`src/rtl/mips_pipe_pkg.sv`:
```
// Shared constants and fetch-action encoding for the MIPS pipeline front end.
package mips_pipe_pkg;

  localparam logic [31:0] NOP_INSTR        = 32'h0000_0000;
  localparam int unsigned PC_INC           = 4;
  localparam logic [31:0] DEFAULT_RESET_PC = 32'h0000_0000;

  localparam logic [1:0] ACT_REDIRECT = 2'd0;
  localparam logic [1:0] ACT_HOLD     = 2'd1;
  localparam logic [1:0] ACT_BUBBLE   = 2'd2;
  localparam logic [1:0] ACT_ADVANCE  = 2'd3;

  // Redirect beats a load-use hold, which beats a branch/jump bubble.
  function automatic logic [1:0] sel_action(input logic redirect, input logic lw,
                                            input logic jb);
    if (redirect)  return ACT_REDIRECT;
    else if (lw)   return ACT_HOLD;
    else if (jb)   return ACT_BUBBLE;
    else           return ACT_ADVANCE;
  endfunction

endpackage

```
`src/rtl/fetch_stage_if.sv`:
```
// Fetch-stage bus: hazard/redirect inputs, instruction memory and IF/ID outputs.
interface fetch_if #(
  parameter int PC_WIDTH    = 32,
  parameter int INSTR_WIDTH = 32
);
  logic                   stall_JB;
  logic                   stall_lw;
  logic                   redirect_valid;
  logic [PC_WIDTH-1:0]    redirect_pc;
  logic [PC_WIDTH-1:0]    imem_addr;
  logic [INSTR_WIDTH-1:0] imem_rdata;
  logic [INSTR_WIDTH-1:0] if_id_instr;
  logic [PC_WIDTH-1:0]    if_id_pc4;
  logic                   if_id_valid;

  modport master (
    input  stall_JB, stall_lw, redirect_valid, redirect_pc, imem_rdata,
    output imem_addr, if_id_instr, if_id_pc4, if_id_valid
  );

  modport slave (
    output stall_JB, stall_lw, redirect_valid, redirect_pc, imem_rdata,
    input  imem_addr, if_id_instr, if_id_pc4, if_id_valid
  );
endinterface

```
`src/rtl/fetch_stage_if_id_reg.sv`:
```
// IF/ID pipeline register: bubble inserts a NOP and keeps pc4, hold freezes, load captures.
module if_id_reg
  import mips_pipe_pkg::*;
#(
  parameter int PC_WIDTH    = 32,
  parameter int INSTR_WIDTH = 32
) (
  input  logic                   CLK,
  input  logic                   RST,
  input  logic                   load,
  input  logic                   hold,
  input  logic                   bubble,
  input  logic [INSTR_WIDTH-1:0] instr_d,
  input  logic [PC_WIDTH-1:0]    pc4_d,
  output logic [INSTR_WIDTH-1:0] instr,
  output logic [PC_WIDTH-1:0]    pc4,
  output logic                   valid
);

  always_ff @(posedge CLK or posedge RST) begin
    if (RST) begin
      instr <= INSTR_WIDTH'(NOP_INSTR);
      pc4   <= '0;
      valid <= 1'b0;
    end else if (bubble) begin
      instr <= INSTR_WIDTH'(NOP_INSTR);
      valid <= 1'b0;
    end else if (load && !hold) begin
      instr <= instr_d;
      pc4   <= pc4_d;
      valid <= 1'b1;
    end
  end

endmodule

```
`src/rtl/fetch_stage.sv`:
```
// Instruction-fetch stage: PC register, action priority and IF/ID register.
// Optional perf counters are enabled by defining FETCH_PERF_CNT_EN.
module fetch_stage
  import mips_pipe_pkg::*;
#(
  parameter int                  PC_WIDTH    = 32,
  parameter int                  INSTR_WIDTH = 32,
  parameter logic [PC_WIDTH-1:0] RESET_PC    = PC_WIDTH'(DEFAULT_RESET_PC)
) (
  input  logic        CLK,
  input  logic        RST,
`ifdef FETCH_PERF_CNT_EN
  output logic [31:0] perf_lw_stall_cnt,
  output logic [31:0] perf_bubble_cnt,
`endif
  fetch_if.master     bus
);

  logic [PC_WIDTH-1:0]    pc;
  logic [PC_WIDTH-1:0]    pc_next4;
  logic [1:0]             act;
  logic [INSTR_WIDTH-1:0] instr_q;
  logic [PC_WIDTH-1:0]    pc4_q;
  logic                   valid_q;
  logic                   unused_redirect_lo;

  assign pc_next4           = pc + PC_WIDTH'(PC_INC);
  assign act                = sel_action(bus.redirect_valid, bus.stall_lw, bus.stall_JB);
  assign unused_redirect_lo = ^bus.redirect_pc[1:0];

  // Wrap-around of the PC at the top of the address space is intentional.
  always_ff @(posedge CLK or posedge RST) begin
    if (RST) begin
      pc <= RESET_PC;
    end else begin
      case (act)
        ACT_REDIRECT: pc <= {bus.redirect_pc[PC_WIDTH-1:2], 2'b00};
        ACT_ADVANCE:  pc <= pc_next4;
        default:      pc <= pc;
      endcase
    end
  end

  if_id_reg #(
    .PC_WIDTH    (PC_WIDTH),
    .INSTR_WIDTH (INSTR_WIDTH)
  ) u_if_id (
    .CLK     (CLK),
    .RST     (RST),
    .load    (act == ACT_ADVANCE),
    .hold    (act == ACT_HOLD),
    .bubble  ((act == ACT_REDIRECT) || (act == ACT_BUBBLE)),
    .instr_d (bus.imem_rdata),
    .pc4_d   (pc_next4),
    .instr   (instr_q),
    .pc4     (pc4_q),
    .valid   (valid_q)
  );

  assign bus.imem_addr   = pc;
  assign bus.if_id_instr = instr_q;
  assign bus.if_id_pc4   = pc4_q;
  assign bus.if_id_valid = valid_q;

`ifdef FETCH_PERF_CNT_EN
  function automatic logic [31:0] sat_inc(input logic [31:0] v);
    return (v == 32'hFFFF_FFFF) ? v : v + 32'd1;
  endfunction

  always_ff @(posedge CLK or posedge RST) begin
    if (RST) begin
      perf_lw_stall_cnt <= '0;
      perf_bubble_cnt   <= '0;
    end else begin
      if (act == ACT_HOLD)
        perf_lw_stall_cnt <= sat_inc(perf_lw_stall_cnt);
      if ((act == ACT_REDIRECT) || (act == ACT_BUBBLE))
        perf_bubble_cnt <= sat_inc(perf_bubble_cnt);
    end
  end
`endif

endmodule

```
`src/flat_wrapper.sv`:
```
// flat-port wrapper written by rule: the top's interface ports become plain ports
module fetch_stage_flat import mips_pipe_pkg::*;
#(
  parameter int                  PC_WIDTH    = 32,
  parameter int                  INSTR_WIDTH = 32,
  parameter logic [PC_WIDTH-1:0] RESET_PC    = PC_WIDTH'(DEFAULT_RESET_PC)
)
  (CLK, RST, bus_stall_JB, bus_stall_lw, bus_redirect_valid, bus_redirect_pc, bus_imem_rdata, bus_imem_addr, bus_if_id_instr, bus_if_id_pc4, bus_if_id_valid);
  fetch_if #(.PC_WIDTH(PC_WIDTH), .INSTR_WIDTH(INSTR_WIDTH)) bus_i ();
  input  logic CLK;
  input  logic RST;
  input wire logic [$bits(bus_i.stall_JB)-1:0] bus_stall_JB;
  input wire logic [$bits(bus_i.stall_lw)-1:0] bus_stall_lw;
  input wire logic [$bits(bus_i.redirect_valid)-1:0] bus_redirect_valid;
  input wire logic [$bits(bus_i.redirect_pc)-1:0] bus_redirect_pc;
  input wire logic [$bits(bus_i.imem_rdata)-1:0] bus_imem_rdata;
  output wire logic [$bits(bus_i.imem_addr)-1:0] bus_imem_addr;
  output wire logic [$bits(bus_i.if_id_instr)-1:0] bus_if_id_instr;
  output wire logic [$bits(bus_i.if_id_pc4)-1:0] bus_if_id_pc4;
  output wire logic [$bits(bus_i.if_id_valid)-1:0] bus_if_id_valid;
  assign bus_i.stall_JB = bus_stall_JB;
  assign bus_i.stall_lw = bus_stall_lw;
  assign bus_i.redirect_valid = bus_redirect_valid;
  assign bus_i.redirect_pc = bus_redirect_pc;
  assign bus_i.imem_rdata = bus_imem_rdata;
  assign bus_imem_addr = bus_i.imem_addr;
  assign bus_if_id_instr = bus_i.if_id_instr;
  assign bus_if_id_pc4 = bus_i.if_id_pc4;
  assign bus_if_id_valid = bus_i.if_id_valid;
  fetch_stage #(.PC_WIDTH(PC_WIDTH), .INSTR_WIDTH(INSTR_WIDTH), .RESET_PC(RESET_PC)) u_core (.CLK(CLK), .RST(RST), .bus(bus_i));
endmodule
```
`config.mk`:
```
export PLATFORM = asap7
export DESIGN_NAME = fetch_stage_flat
export DESIGN_NICKNAME = d
export VERILOG_FILES = /design/src/rtl/mips_pipe_pkg.sv /design/src/rtl/fetch_stage_if.sv /design/src/rtl/fetch_stage_if_id_reg.sv /design/src/rtl/fetch_stage.sv /design/src/flat_wrapper.sv
export SDC_FILE = /design/constraint.sdc
export NUM_CORES = 1
export LEC_CHECK = 0
export BUFFER_PORTS_ARGS = -buffer_cell BUFx4_ASAP7_75t_R
export CAP_MARGIN = 20
export CORE_MARGIN = 1.2
export CORE_UTILIZATION = 53
export CORNER = TC
export DETAILED_ROUTE_END_ITERATION = 10
export PLACE_DENSITY = 0.82
export SLEW_MARGIN = 5
export SYNTH_ARGS = -nofsm -noshare
export SYNTH_HDL_FRONTEND = slang
export SYNTH_SLANG_ARGS = --single-unit
```
`constraint.sdc`:
```
# times in ps, capacitances in fF
create_clock -name CLK -period 400 [get_ports CLK]
set_input_delay 80 -clock CLK [delete_from_list [all_inputs] [get_ports CLK]]
set_output_delay 80 -clock CLK [all_outputs]
set_load 3 [all_outputs]
```
==> run summary, run 1 <==
The tree is rooted in a BUFx4_ASAP7_75t_R. The overall overflow remaining after global route came out at 0. Synthesis produced 472 cells. In the global route stage, overall resource usage came out at 10.3%. The run finished with clean final reports. The row count is 41.

Power comes to 0.000635 W. The first-iteration detailed-routing DRC count came out at 159. The HPWL after detailed placement is 1190 um.

The die is 13.7 um tall. Post-CTS timing repair inserted 0 buffers for setup. Gates resized during post-CTS repair numbered 0. The number of hold buffers added after cts is 0. Setup violations remaining at the end of the flow were counted as 0. The power density over cell area is 6940 mW/mm^2.

The number of global-route vias before repair is 5,184. The growth of design area from synthesis to finish is 34.0%. Cells fill 73.2% of the core in the end. The endpoint class of the critical path is a flop.

After filler insertion, the fill cell instance count of the layout stands at 661. The full die area came out at 189 sq um. The number of iterations in the first detailed-routing pass is 4. The clock edge transition at the registers on the reported setup and hold paths is 25 ps. The nature of the critical path startpoint is a flop. The startpoint identified for the worst register-to-register timing path is u_core.bus.imem_addr[12]. The fraction of power consumed by combinational cells is 33.3%. The max-slew violation count is 0. The sum of negative setup slack is 0 ps. The largest clock skew in the final design came out at 4.57 ps.

In this run the power spent charging and discharging nets is 0.000208 W. At the end of the flow, the number of nets in the layout was 785. The yosys synthesis warning count came out at 1.

The count of vias placed by the detailed router came out at 5,353. The largest single stage delay on the critical path is 73 ps. The kind of cell adding the most delay to the critical path is simple AND/OR/NAND/NOR gates.

Once the floorplan was initialized, standard cells occupied 54.6% of the core. The number of logic stages on the critical path including buffering is 7. The final cycle utilization of the critical path is 92.6%.

The data arrival at the endpoint of the critical path is 420 ps. The share of async-settable or async-resettable flops after synthesis came out at 100%. The count of clock tree sinks came out at 93. After detailed routing, the average wire length per cell comes to 2.00 um. In the routed design, unresolved DRC markers number 0. In this run the worst setup path terminates at u_core.u_if_id.pc4[26]. The clock tree synthesis step divided the H-tree into 3 levels. The number of max-cap violations came out at 0. Together, buffers and inverters on the worst path number 1.

The remaining max-slew budget at the tightest pin came out at 45.5%. The share of total power in sequential cells is 40.1%. The maximum buffer depth of the clock tree came out at 2. The most repeated library cell on the critical path is OR4x1_ASAP7_75t_R.

The remaining antenna violation count came out at 0. The time the final worst path needs with I/O delays and setup is 371 ps. The sequential cell area came out at 35.3 sq um. In this run the mean area of a mapped cell was 0.145 sq um.

The share of post-route cells with drive strength above 1 is 35.8%. Based on the critical path, the design can be clocked at up to 2700 MHz. Summing all multi-input logic gate instances after layout gives 25.6 sq um.

The timing startpoint of the critical path is u_core.bus.imem_addr[12]. Traced cell by cell, the critical path runs through OR5x1 > OR4x1 > OR4x1 > BUFx3 > OR3x1 > NAND2x1 > AO22x1. The tightest hold path in the finished design has a slack of 38.0 ps. The count of placed standard cells including taps is 787.

After synthesis the cells add up to 68.3 sq um. The switching share of power came out at 32.8%. The slowest stage of the critical path belongs to the cell DFFASRHQNx1_ASAP7_75t_R. Entering global routing, the biggest net connects 94 pins. The number of antenna cells inserted came out at 0.

The wire length of the first global-routing pass is 2570 um. The portion of total power attributed to the clock network is 26.5%. The congestion estimate from routability-driven global placement came to 0.537. The min-delay analysis places its worst path in the category in2reg. The cell depth of the worst flop-to-flop path is 7. The number of input and output port buffers inserted came out at 159.

The routed via count divided by cell count came out at 6.67. The sequential element share of the synthesized area is 51.6%. The maximum fanout encountered on the critical timing path came out at 7. IR analysis of the VDD net gives a maximum drop of 4550 uV. The count of final hold-check violations was 0. The clock tree from TritonCTS is built. The critical path class is reg2reg.

At the pin with the least slew margin, the transition time is 175 ps. The clock buffer count from CTS came out at 9. The floorplan step set the die width to 13.7 um. The placeable core area came out at 125 sq um. The filler-free cell count of the finished design is 803. For this run, the leading register cell type out of synthesis is DFFASRHQNx1_ASAP7_75t_R. The number of ports placed on the die boundary came out at 166.

After detailed routing, the total wire length is 1610 um. At the later pin of the worst-skew pair, clock insertion delay measures 65 ps. The number of distinct library cells after synthesis is 30. The worst reg2reg path endpoint is u_core.u_if_id.pc4[26]. The flip-flop and latch count after synthesis is 93. Setup repair after global routing left no endpoint under its margin. At the worst endpoint, the required time is 449 ps. The analysis attributes to cell leakage a power of 66.2 nW. The cell-internal power is 0.000427 W. The setup slack of the worst register-to-register path came out at 29 ps.
-- flip-flops by register name, indices dropped and copies added (netlist names) --
register and flops:
u_core.u_if_id.instr 32, u_core.bus.imem_addr 30, u_core.u_if_id.pc4 30, u_core.u_if_id.valid 1
-- power by group through the flow --
stage               clock network [W]  registers [W]  logic [W]
CTS                          0.000170       0.000255   0.000213
floorplan                           0       0.000260   0.000131
global route                 0.000178       0.000257   0.000222
finish                       0.000168       0.000255   0.000212
detailed placement                  0       0.000261   0.000212
global placement                    0       0.000261   0.000210
-- per-stage QoR --
stage | worst slack, ps | area [sq um]
global placement | 37.1 | 89.6
CTS | 30.9 | 91.5
global route | 20.0 | 91.5
floorplan | 38.8 | 72.4
detailed placement | 33.5 | 89.6
finish | 29.4 | 91.5
-- cell usage in the layout, fill, tap and decap left out, types with 2 or more instances in the layout --
master,count
BUFx4_ASAP7_75t_R,168
OR4x1_ASAP7_75t_R,8
DFFASRHQNx1_ASAP7_75t_R,93
OA222x2_ASAP7_75t_R,2
BUFx8_ASAP7_75t_R,4
INVx1_ASAP7_75t_R,95
OA21x2_ASAP7_75t_R,6
AO22x1_ASAP7_75t_R,3
OA211x2_ASAP7_75t_R,3
AO221x1_ASAP7_75t_R,2
AND2x2_ASAP7_75t_R,26
AOI221x1_ASAP7_75t_R,2
TIELOx1_ASAP7_75t_R,4
NAND2x1_ASAP7_75t_R,6
AO32x1_ASAP7_75t_R,32
OR3x1_ASAP7_75t_R,25
TIEHIx1_ASAP7_75t_R,93
AO21x1_ASAP7_75t_R,49
OR2x2_ASAP7_75t_R,6
AOI21x1_ASAP7_75t_R,3
OAI21x1_ASAP7_75t_R,20
AND3x1_ASAP7_75t_R,18
XNOR2x1_ASAP7_75t_R,4
XNOR2x2_ASAP7_75t_R,18
OR5x1_ASAP7_75t_R,4
BUFx3_ASAP7_75t_R,17
BUFx2_ASAP7_75t_R,3
-- kinds of logic (layout without fill, tap and decap cells) --
family	count (synthesis)	in the layout	synth area share, %
buffers and inverters	136	290	10.7
AO/OA/AOI/OAI	124	124	19.6
AND/OR/NAND/NOR	94	94	12.4
flip-flops	93	93	51.6
XOR/XNOR	23	23	5.49
other	2	97	0.128
-- worst min-delay path, cell delays in order --
cell and delay, ps:
BUFx4_ASAP7_75t_R 22, AOI22x1_ASAP7_75t_R 9, NAND2x1_ASAP7_75t_R 8
-- synthesized netlist by cell type, types with 2 or more instances --
library cell	n	area share [%]
AND2x2_ASAP7_75t_R	26	3.3
OR5x1_ASAP7_75t_R	4	0.68
OA222x2_ASAP7_75t_R	2	0.51
BUFx2_ASAP7_75t_R	35	3.7
AO32x1_ASAP7_75t_R	32	5.5
XNOR2x1_ASAP7_75t_R	4	1.0
OAI21x1_ASAP7_75t_R	20	3.4
BUFx6f_ASAP7_75t_R	3	0.64
AO21x1_ASAP7_75t_R	49	6.3
AO221x1_ASAP7_75t_R	2	0.43
NAND2x1_ASAP7_75t_R	6	0.77
OA21x2_ASAP7_75t_R	6	0.90
OR2x2_ASAP7_75t_R	6	0.77
DFFASRHQNx1_ASAP7_75t_R	93	52
AND3x1_ASAP7_75t_R	18	2.3
OR3x1_ASAP7_75t_R	25	3.2
OA211x2_ASAP7_75t_R	3	0.51
AOI21x1_ASAP7_75t_R	3	0.51
INVx1_ASAP7_75t_R	97	6.2
AO22x1_ASAP7_75t_R	3	0.58
OR4x1_ASAP7_75t_R	8	1.2
AOI221x1_ASAP7_75t_R	2	0.60
XNOR2x2_ASAP7_75t_R	18	4.2
-- worst min-delay path by stage --
stage	cells past startpoint	end	startpoint
after global placement	1	u_core.u_if_id.pc4[12]	u_core.u_if_id.pc4[12]
after global routing	2	u_core.u_if_id.instr[7]	bus_imem_rdata[7]
after detailed placement	1	u_core.u_if_id.pc4[12]	u_core.u_if_id.pc4[12]
after CTS	3	u_core.bus.imem_addr[12]	bus_redirect_pc[12]
final	3	u_core.bus.imem_addr[12]	bus_redirect_pc[12]
after floorplan	1	u_core.u_if_id.pc4[12]	u_core.u_if_id.pc4[12]
-- per-layer routing --
layer	track usage, %	vias up	wire, um
M7	0	-	0
M6	0	0	0
M5	4.36	2	85
M4	6.19	98	228
M3	19.2	411	757
M2	21.7	2895	537
M1	-	1947	-
-- layout make-up --
class / count / area share (%)
flip-flops and latches: 93 / 38.5
multi-input cells: 241 / 28.0
repair buffers: 177 / 19.5
inverters: 97 / 4.69
tie cells: 97 / 4.64
well taps: 82 / 2.61
clock buffers: 16 / 2.01
No activity file was read; power rests on OpenSTA's default activity.
==> inputs of run 2 (changes only) <==
RECOVER_POWER = 25   (was not set)
==> run summary, run 2 (synthesis gave the netlist of run 1 again) <==
The run finished, with violations left. The net count of the finished layout came out at 785 (unchanged). The maximum fanout encountered on the critical timing path is 7 (unchanged).

The routed via count divided by cell count is 6.65 (-0.19%). The wire length per cell after detailed routing is 2.00 um (unchanged). The remaining max-slew budget at the tightest pin came out at -31.7% (-77 points). The count of unresolved DRC violations after routing came out at 0 (unchanged). The nature of the critical path startpoint is a flop. In this run the worst hold path is classified as in2reg.

The critical path goes through OR5x1 > OR4x1 > OR4x1 > BUFx3 > OR3x1 > NAND2x1 > AO22x1. The data arrival at the endpoint of the critical path was 420 ps (about the same). The chip height came out at 13.7 um (unchanged).

The wire length of the first global-routing pass is 2570 um (unchanged). The fraction of power consumed by combinational cells came out at 33.3% (about the same). The remaining antenna violation count was 0 (unchanged). The deepest level of the CTS H-tree came out at 3 (unchanged). The placeable core area was 125 sq um (unchanged). The global-route usage over all layers came out at 10.3% (unchanged). Clock tree synthesis selected as its root buffer the cell BUFx4_ASAP7_75t_R. The number of iterations in the first detailed-routing pass is 4 (unchanged). The worst setup path is captured at a flop. The number of input and output port buffers inserted is 159 (unchanged). The checks that failed: max-slew violations. The slew at the pin closest to its max-slew limit came out at 422 ps (+247 ps). The maximum operating frequency is 2700 MHz (about the same). The full die area came out at 189 sq um (unchanged). The total wire length came to 1610 um (unchanged). The count of clock tree sinks is 93 (unchanged). The count of final hold-check violations came to 0 (unchanged). The final setup violation count came to 0 (unchanged). The power density over cell area is 6950 mW/mm^2 (about the same).

The number of fillers in the final layout came out at 664 (+0.45%). The critical path class is reg2reg. The quantity of gates resized following cts is 0 (unchanged). The setup fix buffers added after clock tree synthesis came out at 0 (unchanged).

The number of hold buffers added after cts is 0 (unchanged). The effective utilization at floorplan is 54.6% (unchanged). The register with the most flip-flops is u_core.u_if_id.instr. The flip-flop count of the largest register, all copies and words added is 32 (unchanged). The placed wire-length estimate after detailed placement came out at 1190 um (unchanged). Leaving out fill and tap cells, the most frequent cells in the layout are 168 x BUFx4_ASAP7_75t_R, 96 x INVx1_ASAP7_75t_R, 93 x DFFASRHQNx1_ASAP7_75t_R, 93 x TIEHIx1_ASAP7_75t_R, 49 x AO21x1_ASAP7_75t_R. TritonCTS built the clock tree.

The largest clock skew in the final design is 4.60 ps (+0.0355 ps). The critical path's largest stage delay came out at 73 ps (about the same). The time the final worst path needs with I/O delays and setup was 371 ps (+0.0608 ps). The smallest hold slack was 38.0 ps (-0.00570 ps). The number of global-route vias before repair is 5,184 (unchanged). The max-slew violation count is 94 (+94). The share of total power in sequential cells was 40.2% (about the same). The clock latency reported for the late side of the worst-skew pair is 65 ps (about the same). The maximum buffer depth of the clock tree is 2 (unchanged).

The peak supply drop came to 4550 uV (about the same). The leakage power came out at 66.0 nW (-0.28%). The most repeated library cell on the critical path is OR4x1_ASAP7_75t_R. The number of ports placed on the die boundary is 166 (unchanged).

The core utilization of the finished layout came out at 73.1% (-0.082 points). The count of vias placed by the detailed router came out at 5,343 (-0.19%). The reported net switching power was 0.000208 W (-0.12%).

The final cycle utilization of the critical path came out at 92.7% (about the same). The overall overflow remaining after global route came to 0 (unchanged). For this design, the slowest cell found on the critical path is DFFASRHQNx1_ASAP7_75t_R. The switching share of power is 32.7% (about the same). The floorplan die width came out at 13.7 um (unchanged). The growth of design area from synthesis to finish came out at 33.9%. The sum of negative setup slack came out at 0 ps (unchanged).

The number of max-cap violations came to 0 (unchanged). The leading cell type in the layout, fill and taps excluded is BUFx4_ASAP7_75t_R. The cell-internal power came out at 0.000427 W (about the same). The cell depth of the worst flop-to-flop path is 7 (unchanged).

The pin count of the biggest net entering global routing came out at 94 (unchanged). Setup repair after global routing left no endpoint under its margin. The required arrival time at the worst endpoint came out at 449 ps (about the same).

The clock buffer count from CTS came out at 9 (unchanged). The portion of total power attributed to the clock network came out at 26.5% (about the same). The number of antenna cells inserted was 0 (unchanged). The worst hold path depth is 3 (unchanged). The share of post-route cells with drive strength above 1 is 35.6% (-0.14 points).

The first-iteration detailed-routing DRC count is 159 (unchanged). The row count was 41 (unchanged). The clock edge transition at the registers on the reported setup and hold paths was 25 ps (about the same).

The final weighted congestion in routability-driven placement came out at 0.537 (unchanged).
[run 2: changes by cell type in the layout (fill, tap and decap cells not counted)]
cell,previous run,this run
INVx3_ASAP7_75t_R,1,0
BUFx2_ASAP7_75t_R,3,4
INVx1_ASAP7_75t_R,95,96
BUFx6f_ASAP7_75t_R,1,0
[run 2: area by class of cell]
cell class / count / area (sq um) / share of cell area, %
clock buffers: 16 / 1.84 / 2.01
inverters: 97 / 4.26 / 4.66
multi-input cells: 241 / 25.6 / 28.0
flip-flops and latches: 93 / 35.3 / 38.6
well taps: 82 / 2.39 / 2.62
tie cells: 97 / 4.24 / 4.64
repair buffers: 177 / 17.8 / 19.5
[run 2: power groups by stage]
stage | clock [W] | sequential, W | combinational [W]
floorplan | 0 | 0.000260 | 0.000131
global placement | 0 | 0.000261 | 0.000210
detailed placement | 0 | 0.000261 | 0.000212
CTS | 0.000170 | 0.000255 | 0.000213
global route | 0.000178 | 0.000257 | 0.000221
finish | 0.000168 | 0.000255 | 0.000211
[run 2: worst paths after layout]
path,startpoint,to,slack [ps]
min in group asynchronous,RST,u_core.u_if_id.instr[19],135
worst max-delay path,u_core.bus.imem_addr[12],u_core.u_if_id.pc4[26],29
worst min register to register,u_core.u_if_id.pc4[12],u_core.u_if_id.pc4[12],56
max in group asynchronous,RST,u_core.bus.imem_addr[13],178
worst max register to register,u_core.bus.imem_addr[12],u_core.u_if_id.pc4[26],29
worst min-delay path,bus_redirect_pc[12],u_core.bus.imem_addr[12],38
[run 2: critical path, delay by kind of cell, from the launching register on]
kind | cells | cell delay, ps
buffers and inverters | 1 | 36
AO/OA/AOI/OAI | 1 | 24
AND/OR/NAND/NOR | 5 | 221
flip-flops | 1 | 73
[run 2: routing by layer]
layer,vias to the layer above,wire (um),track usage [%]
M1,1947,-,-
M2,2887,534,21.7
M3,411,758,19.2
M4,96,230,6.19
M5,2,84,4.36
M6,0,0,0
M7,-,0,0
[run 2: per-stage QoR]
step,total power (W),area [sq um],std cells,setup WS [ps]
finish,0.000635,91.4,803,29.4
detailed placement,0.000474,89.6,787,33.5
global placement,0.000471,89.6,787,37.1
global route,0.000656,91.4,803,20.0
floorplan,0.000391,72.4,567,38.8
CTS,0.000638,91.5,803,30.9
==> inputs of run 3 (changes only) <==
CELL_PAD_IN_SITES_DETAIL_PLACEMENT = 1   (was not set)
CELL_PAD_IN_SITES_GLOBAL_PLACEMENT = 2   (was not set)
CORE_UTILIZATION = 34   (was 53)
CTS_CLUSTER_SIZE = 25   (was not set)
PLACE_DENSITY = not set   (was 0.82)
PLACE_DENSITY_LB_ADDON = 0.1   (was not set)
==> run summary, run 3 (synthesis gave the netlist of run 1 again) <==
The flip-flop count of the largest register, all copies and words added came out at 32 (unchanged). The checks that failed: max-capacitance violations, max-slew violations. The leakage power is 65.6 nW (-0.60%). The routed via count divided by cell count is 6.40 (-3.8%). The required arrival time at the worst endpoint is 450 ps (about the same). The floorplan die width came out at 16.6 um (+21%). The net count of the finished layout was 785 (unchanged). The final setup violation count came out at 0 (unchanged). The full die area was 275 sq um (+45%). The first-iteration detailed-routing DRC count is 143 (-10%). The data arrival at the endpoint of the critical path came to 424 ps (+4 ps). The critical path's largest stage delay came out at 77 ps (+5 ps). The register with the most flip-flops in the final layout is u_core.u_if_id.instr. The remaining max-slew budget at the tightest pin is -43.0% (-11 points). The maximum operating frequency is 2670 MHz (-0.86%). The total wire length came to 1830 um (+13%). The peak supply drop came to 1730 uV (-62%).

The pre-CTS setup slack came out at 29.7 ps (-3.79 ps). The filler-free cell count of the finished design came out at 823 (+2.5%). The time the final worst path needs with I/O delays and setup is 374 ps (+3.22 ps).

The number of iterations in the first detailed-routing pass came out at 3 (-1). The row count is 51 (+24%). The number of global-route vias before repair came out at 5,233 (+0.95%).

The final cycle utilization of the critical path is 93.5% (+0.81 points). The smallest hold slack is 35.1 ps (-2.90 ps). The total power draw came out at 0.000615 W (-3.1%).

The clock edge transition at the registers on the reported setup and hold paths came out at 30 ps (+4 ps). The clock buffer count from CTS is 9 (unchanged). The placed wire-length estimate after detailed placement came out at 1340 um (+12%).

The largest clock skew in the final design came out at 5.36 ps (+0.762 ps). The count of vias placed by the detailed router was 5,270 (-1.4%). The number of hold buffers added after cts is 0 (unchanged). The multi-input logic area is 25.6 sq um (unchanged).

The number of fillers in the final layout came to 1,317 (+98%). TritonCTS built the clock tree. STA classifies the critical path endpoint as a flop. In the layout the commonest cells are 168 x BUFx4_ASAP7_75t_R, 96 x INVx1_ASAP7_75t_R, 93 x DFFASRHQNx1_ASAP7_75t_R, 93 x TIEHIx1_ASAP7_75t_R, 49 x AO21x1_ASAP7_75t_R. The maximum fanout encountered on the critical timing path came out at 10 (+3). The count of clock tree sinks is 93 (unchanged).

The count of final hold-check violations is 0 (unchanged). The remaining antenna violation count came out at 0 (unchanged). The signal on the critical path passes through OR3x1 > OR4x1 > OR4x1 > BUFx3 > OR3x1 > XNOR2x1 > OA21x2.

The post-route worst setup slack is 26.2 ps (-3.22 ps). In this run the worst hold path is classified as in2reg. The setup fix buffers added after clock tree synthesis came to 0 (unchanged). The clock latency reported for the late side of the worst-skew pair is 66 ps (about the same).

The overall overflow remaining after global route is 0 (unchanged). From synthesis to final layout, the design area changed by 34.3%. The sequential cell area came out at 35.3 sq um (unchanged).

The number of input and output port buffers inserted is 159 (unchanged). On the critical path, the stage with the largest delay is an instance of DFFASRHQNx1_ASAP7_75t_R. The sum of negative setup slack is 0 ps (unchanged). The global-route usage over all layers is 8.01% (-2.3 points). The power density over cell area is 6710 mW/mm^2 (-3.4%). The share of post-route cells with drive strength above 1 came out at 35.6% (unchanged). The number of max-cap violations came out at 1 (+1). The worst setup path is launched from a flop. The number of antenna cells inserted is 0 (unchanged). The count of placed standard cells including taps came out at 807 (+2.5%). The critical path class is reg2reg. The number of ports placed on the die boundary came out at 166 (unchanged). The chip height came out at 16.6 um (+21%). The maximum buffer depth of the clock tree came to 2 (unchanged). The flow ran to the end, but the final reports show violations. The quantity of gates resized following cts is 0 (unchanged).

The wire length per cell after detailed routing came out at 2.22 um (+11%). The deepest level of the CTS H-tree came out at 3 (unchanged). The max-slew violation count came out at 53 (-44%).

The pin count of the biggest net entering global routing is 59 (-37%). Setup repair after global routing left no endpoint under its margin. The final weighted congestion in routability-driven placement is 0.524 (-2.5%). The effective utilization at floorplan came to 35.2% (-19 points). The slew at the pin closest to its max-slew limit came out at 458 ps (+36.1 ps). The root buffer cell is BUFx4_ASAP7_75t_R. The placeable core area came out at 194 sq um (+55%). The leading cell type in the layout, fill and taps excluded is BUFx4_ASAP7_75t_R.

The count of unresolved DRC violations after routing came out at 0 (unchanged). The wire length of the first global-routing pass was 2840 um (+11%).
-- run 3: cell count changes in the layout (fill, tap and decap cells not counted), sizes merged --
cell / before / now
BUF: 193 / 189
INV: 97 / 101
-- run 3: path summary, 6_finish.rpt --
check                                   startpoint                       end  slack, ps  cells past startpoint
max                        u_core.bus.imem_addr[3]  u_core.bus.imem_addr[29]         26                      7
min                            bus_redirect_pc[12]  u_core.bus.imem_addr[12]         35                      3
max reg2reg                u_core.bus.imem_addr[3]  u_core.bus.imem_addr[29]         26                      7
min reg2reg                 u_core.u_if_id.pc4[12]    u_core.u_if_id.pc4[12]         56                      1
max in group asynchronous                      RST  u_core.u_if_id.instr[20]         32                      3
min in group asynchronous                      RST  u_core.u_if_id.instr[16]        135                      2
-- run 3: per-layer routing --
metal  track usage, %  wire [um]  vias to the layer above
M2               16.1        663                     2936
M6                  0          0                        0
M4               5.17        226                       82
M5               2.12         61                        0
M3               15.9        874                      306
M7                  0          0                        -
M1                  -          -                     1946
-- run 3: area by class of cell --
cell class	instances	share of cell area, %
well taps	102	3.24
repair buffers	177	19.5
multi-input cells	241	27.9
clock buffers	12	1.24
flip-flops and latches	93	38.5
clock inverters	4	0.318
inverters	97	4.64
tie cells	97	4.63
-- run 3: stage by stage --
stage                     area, sq um  utilization [%]
after global routing             91.7             47.2
final                            91.7             47.2
after global placement           90.4             46.6
after floorplan                  72.4                -
after detailed placement         90.4             46.6
after CTS                        91.8             47.3
-- run 3: report_power, final --
part	switching (W)	internal, W
logic	0.000105	0.000108
registers	0.0000169	0.000238
clock network	0.0000956	0.0000522
total	0.000217	0.000398
-- run 3: critical path, delay by kind of cell, from the launching register on --
family                    cells  cell delay (ps)
AOI/OAI and AO/OA             1               24
xor gates and xnor gates      1               17
buffers and inverters         1               33
DFF                           1               77
and+or+nand+nor               4              205
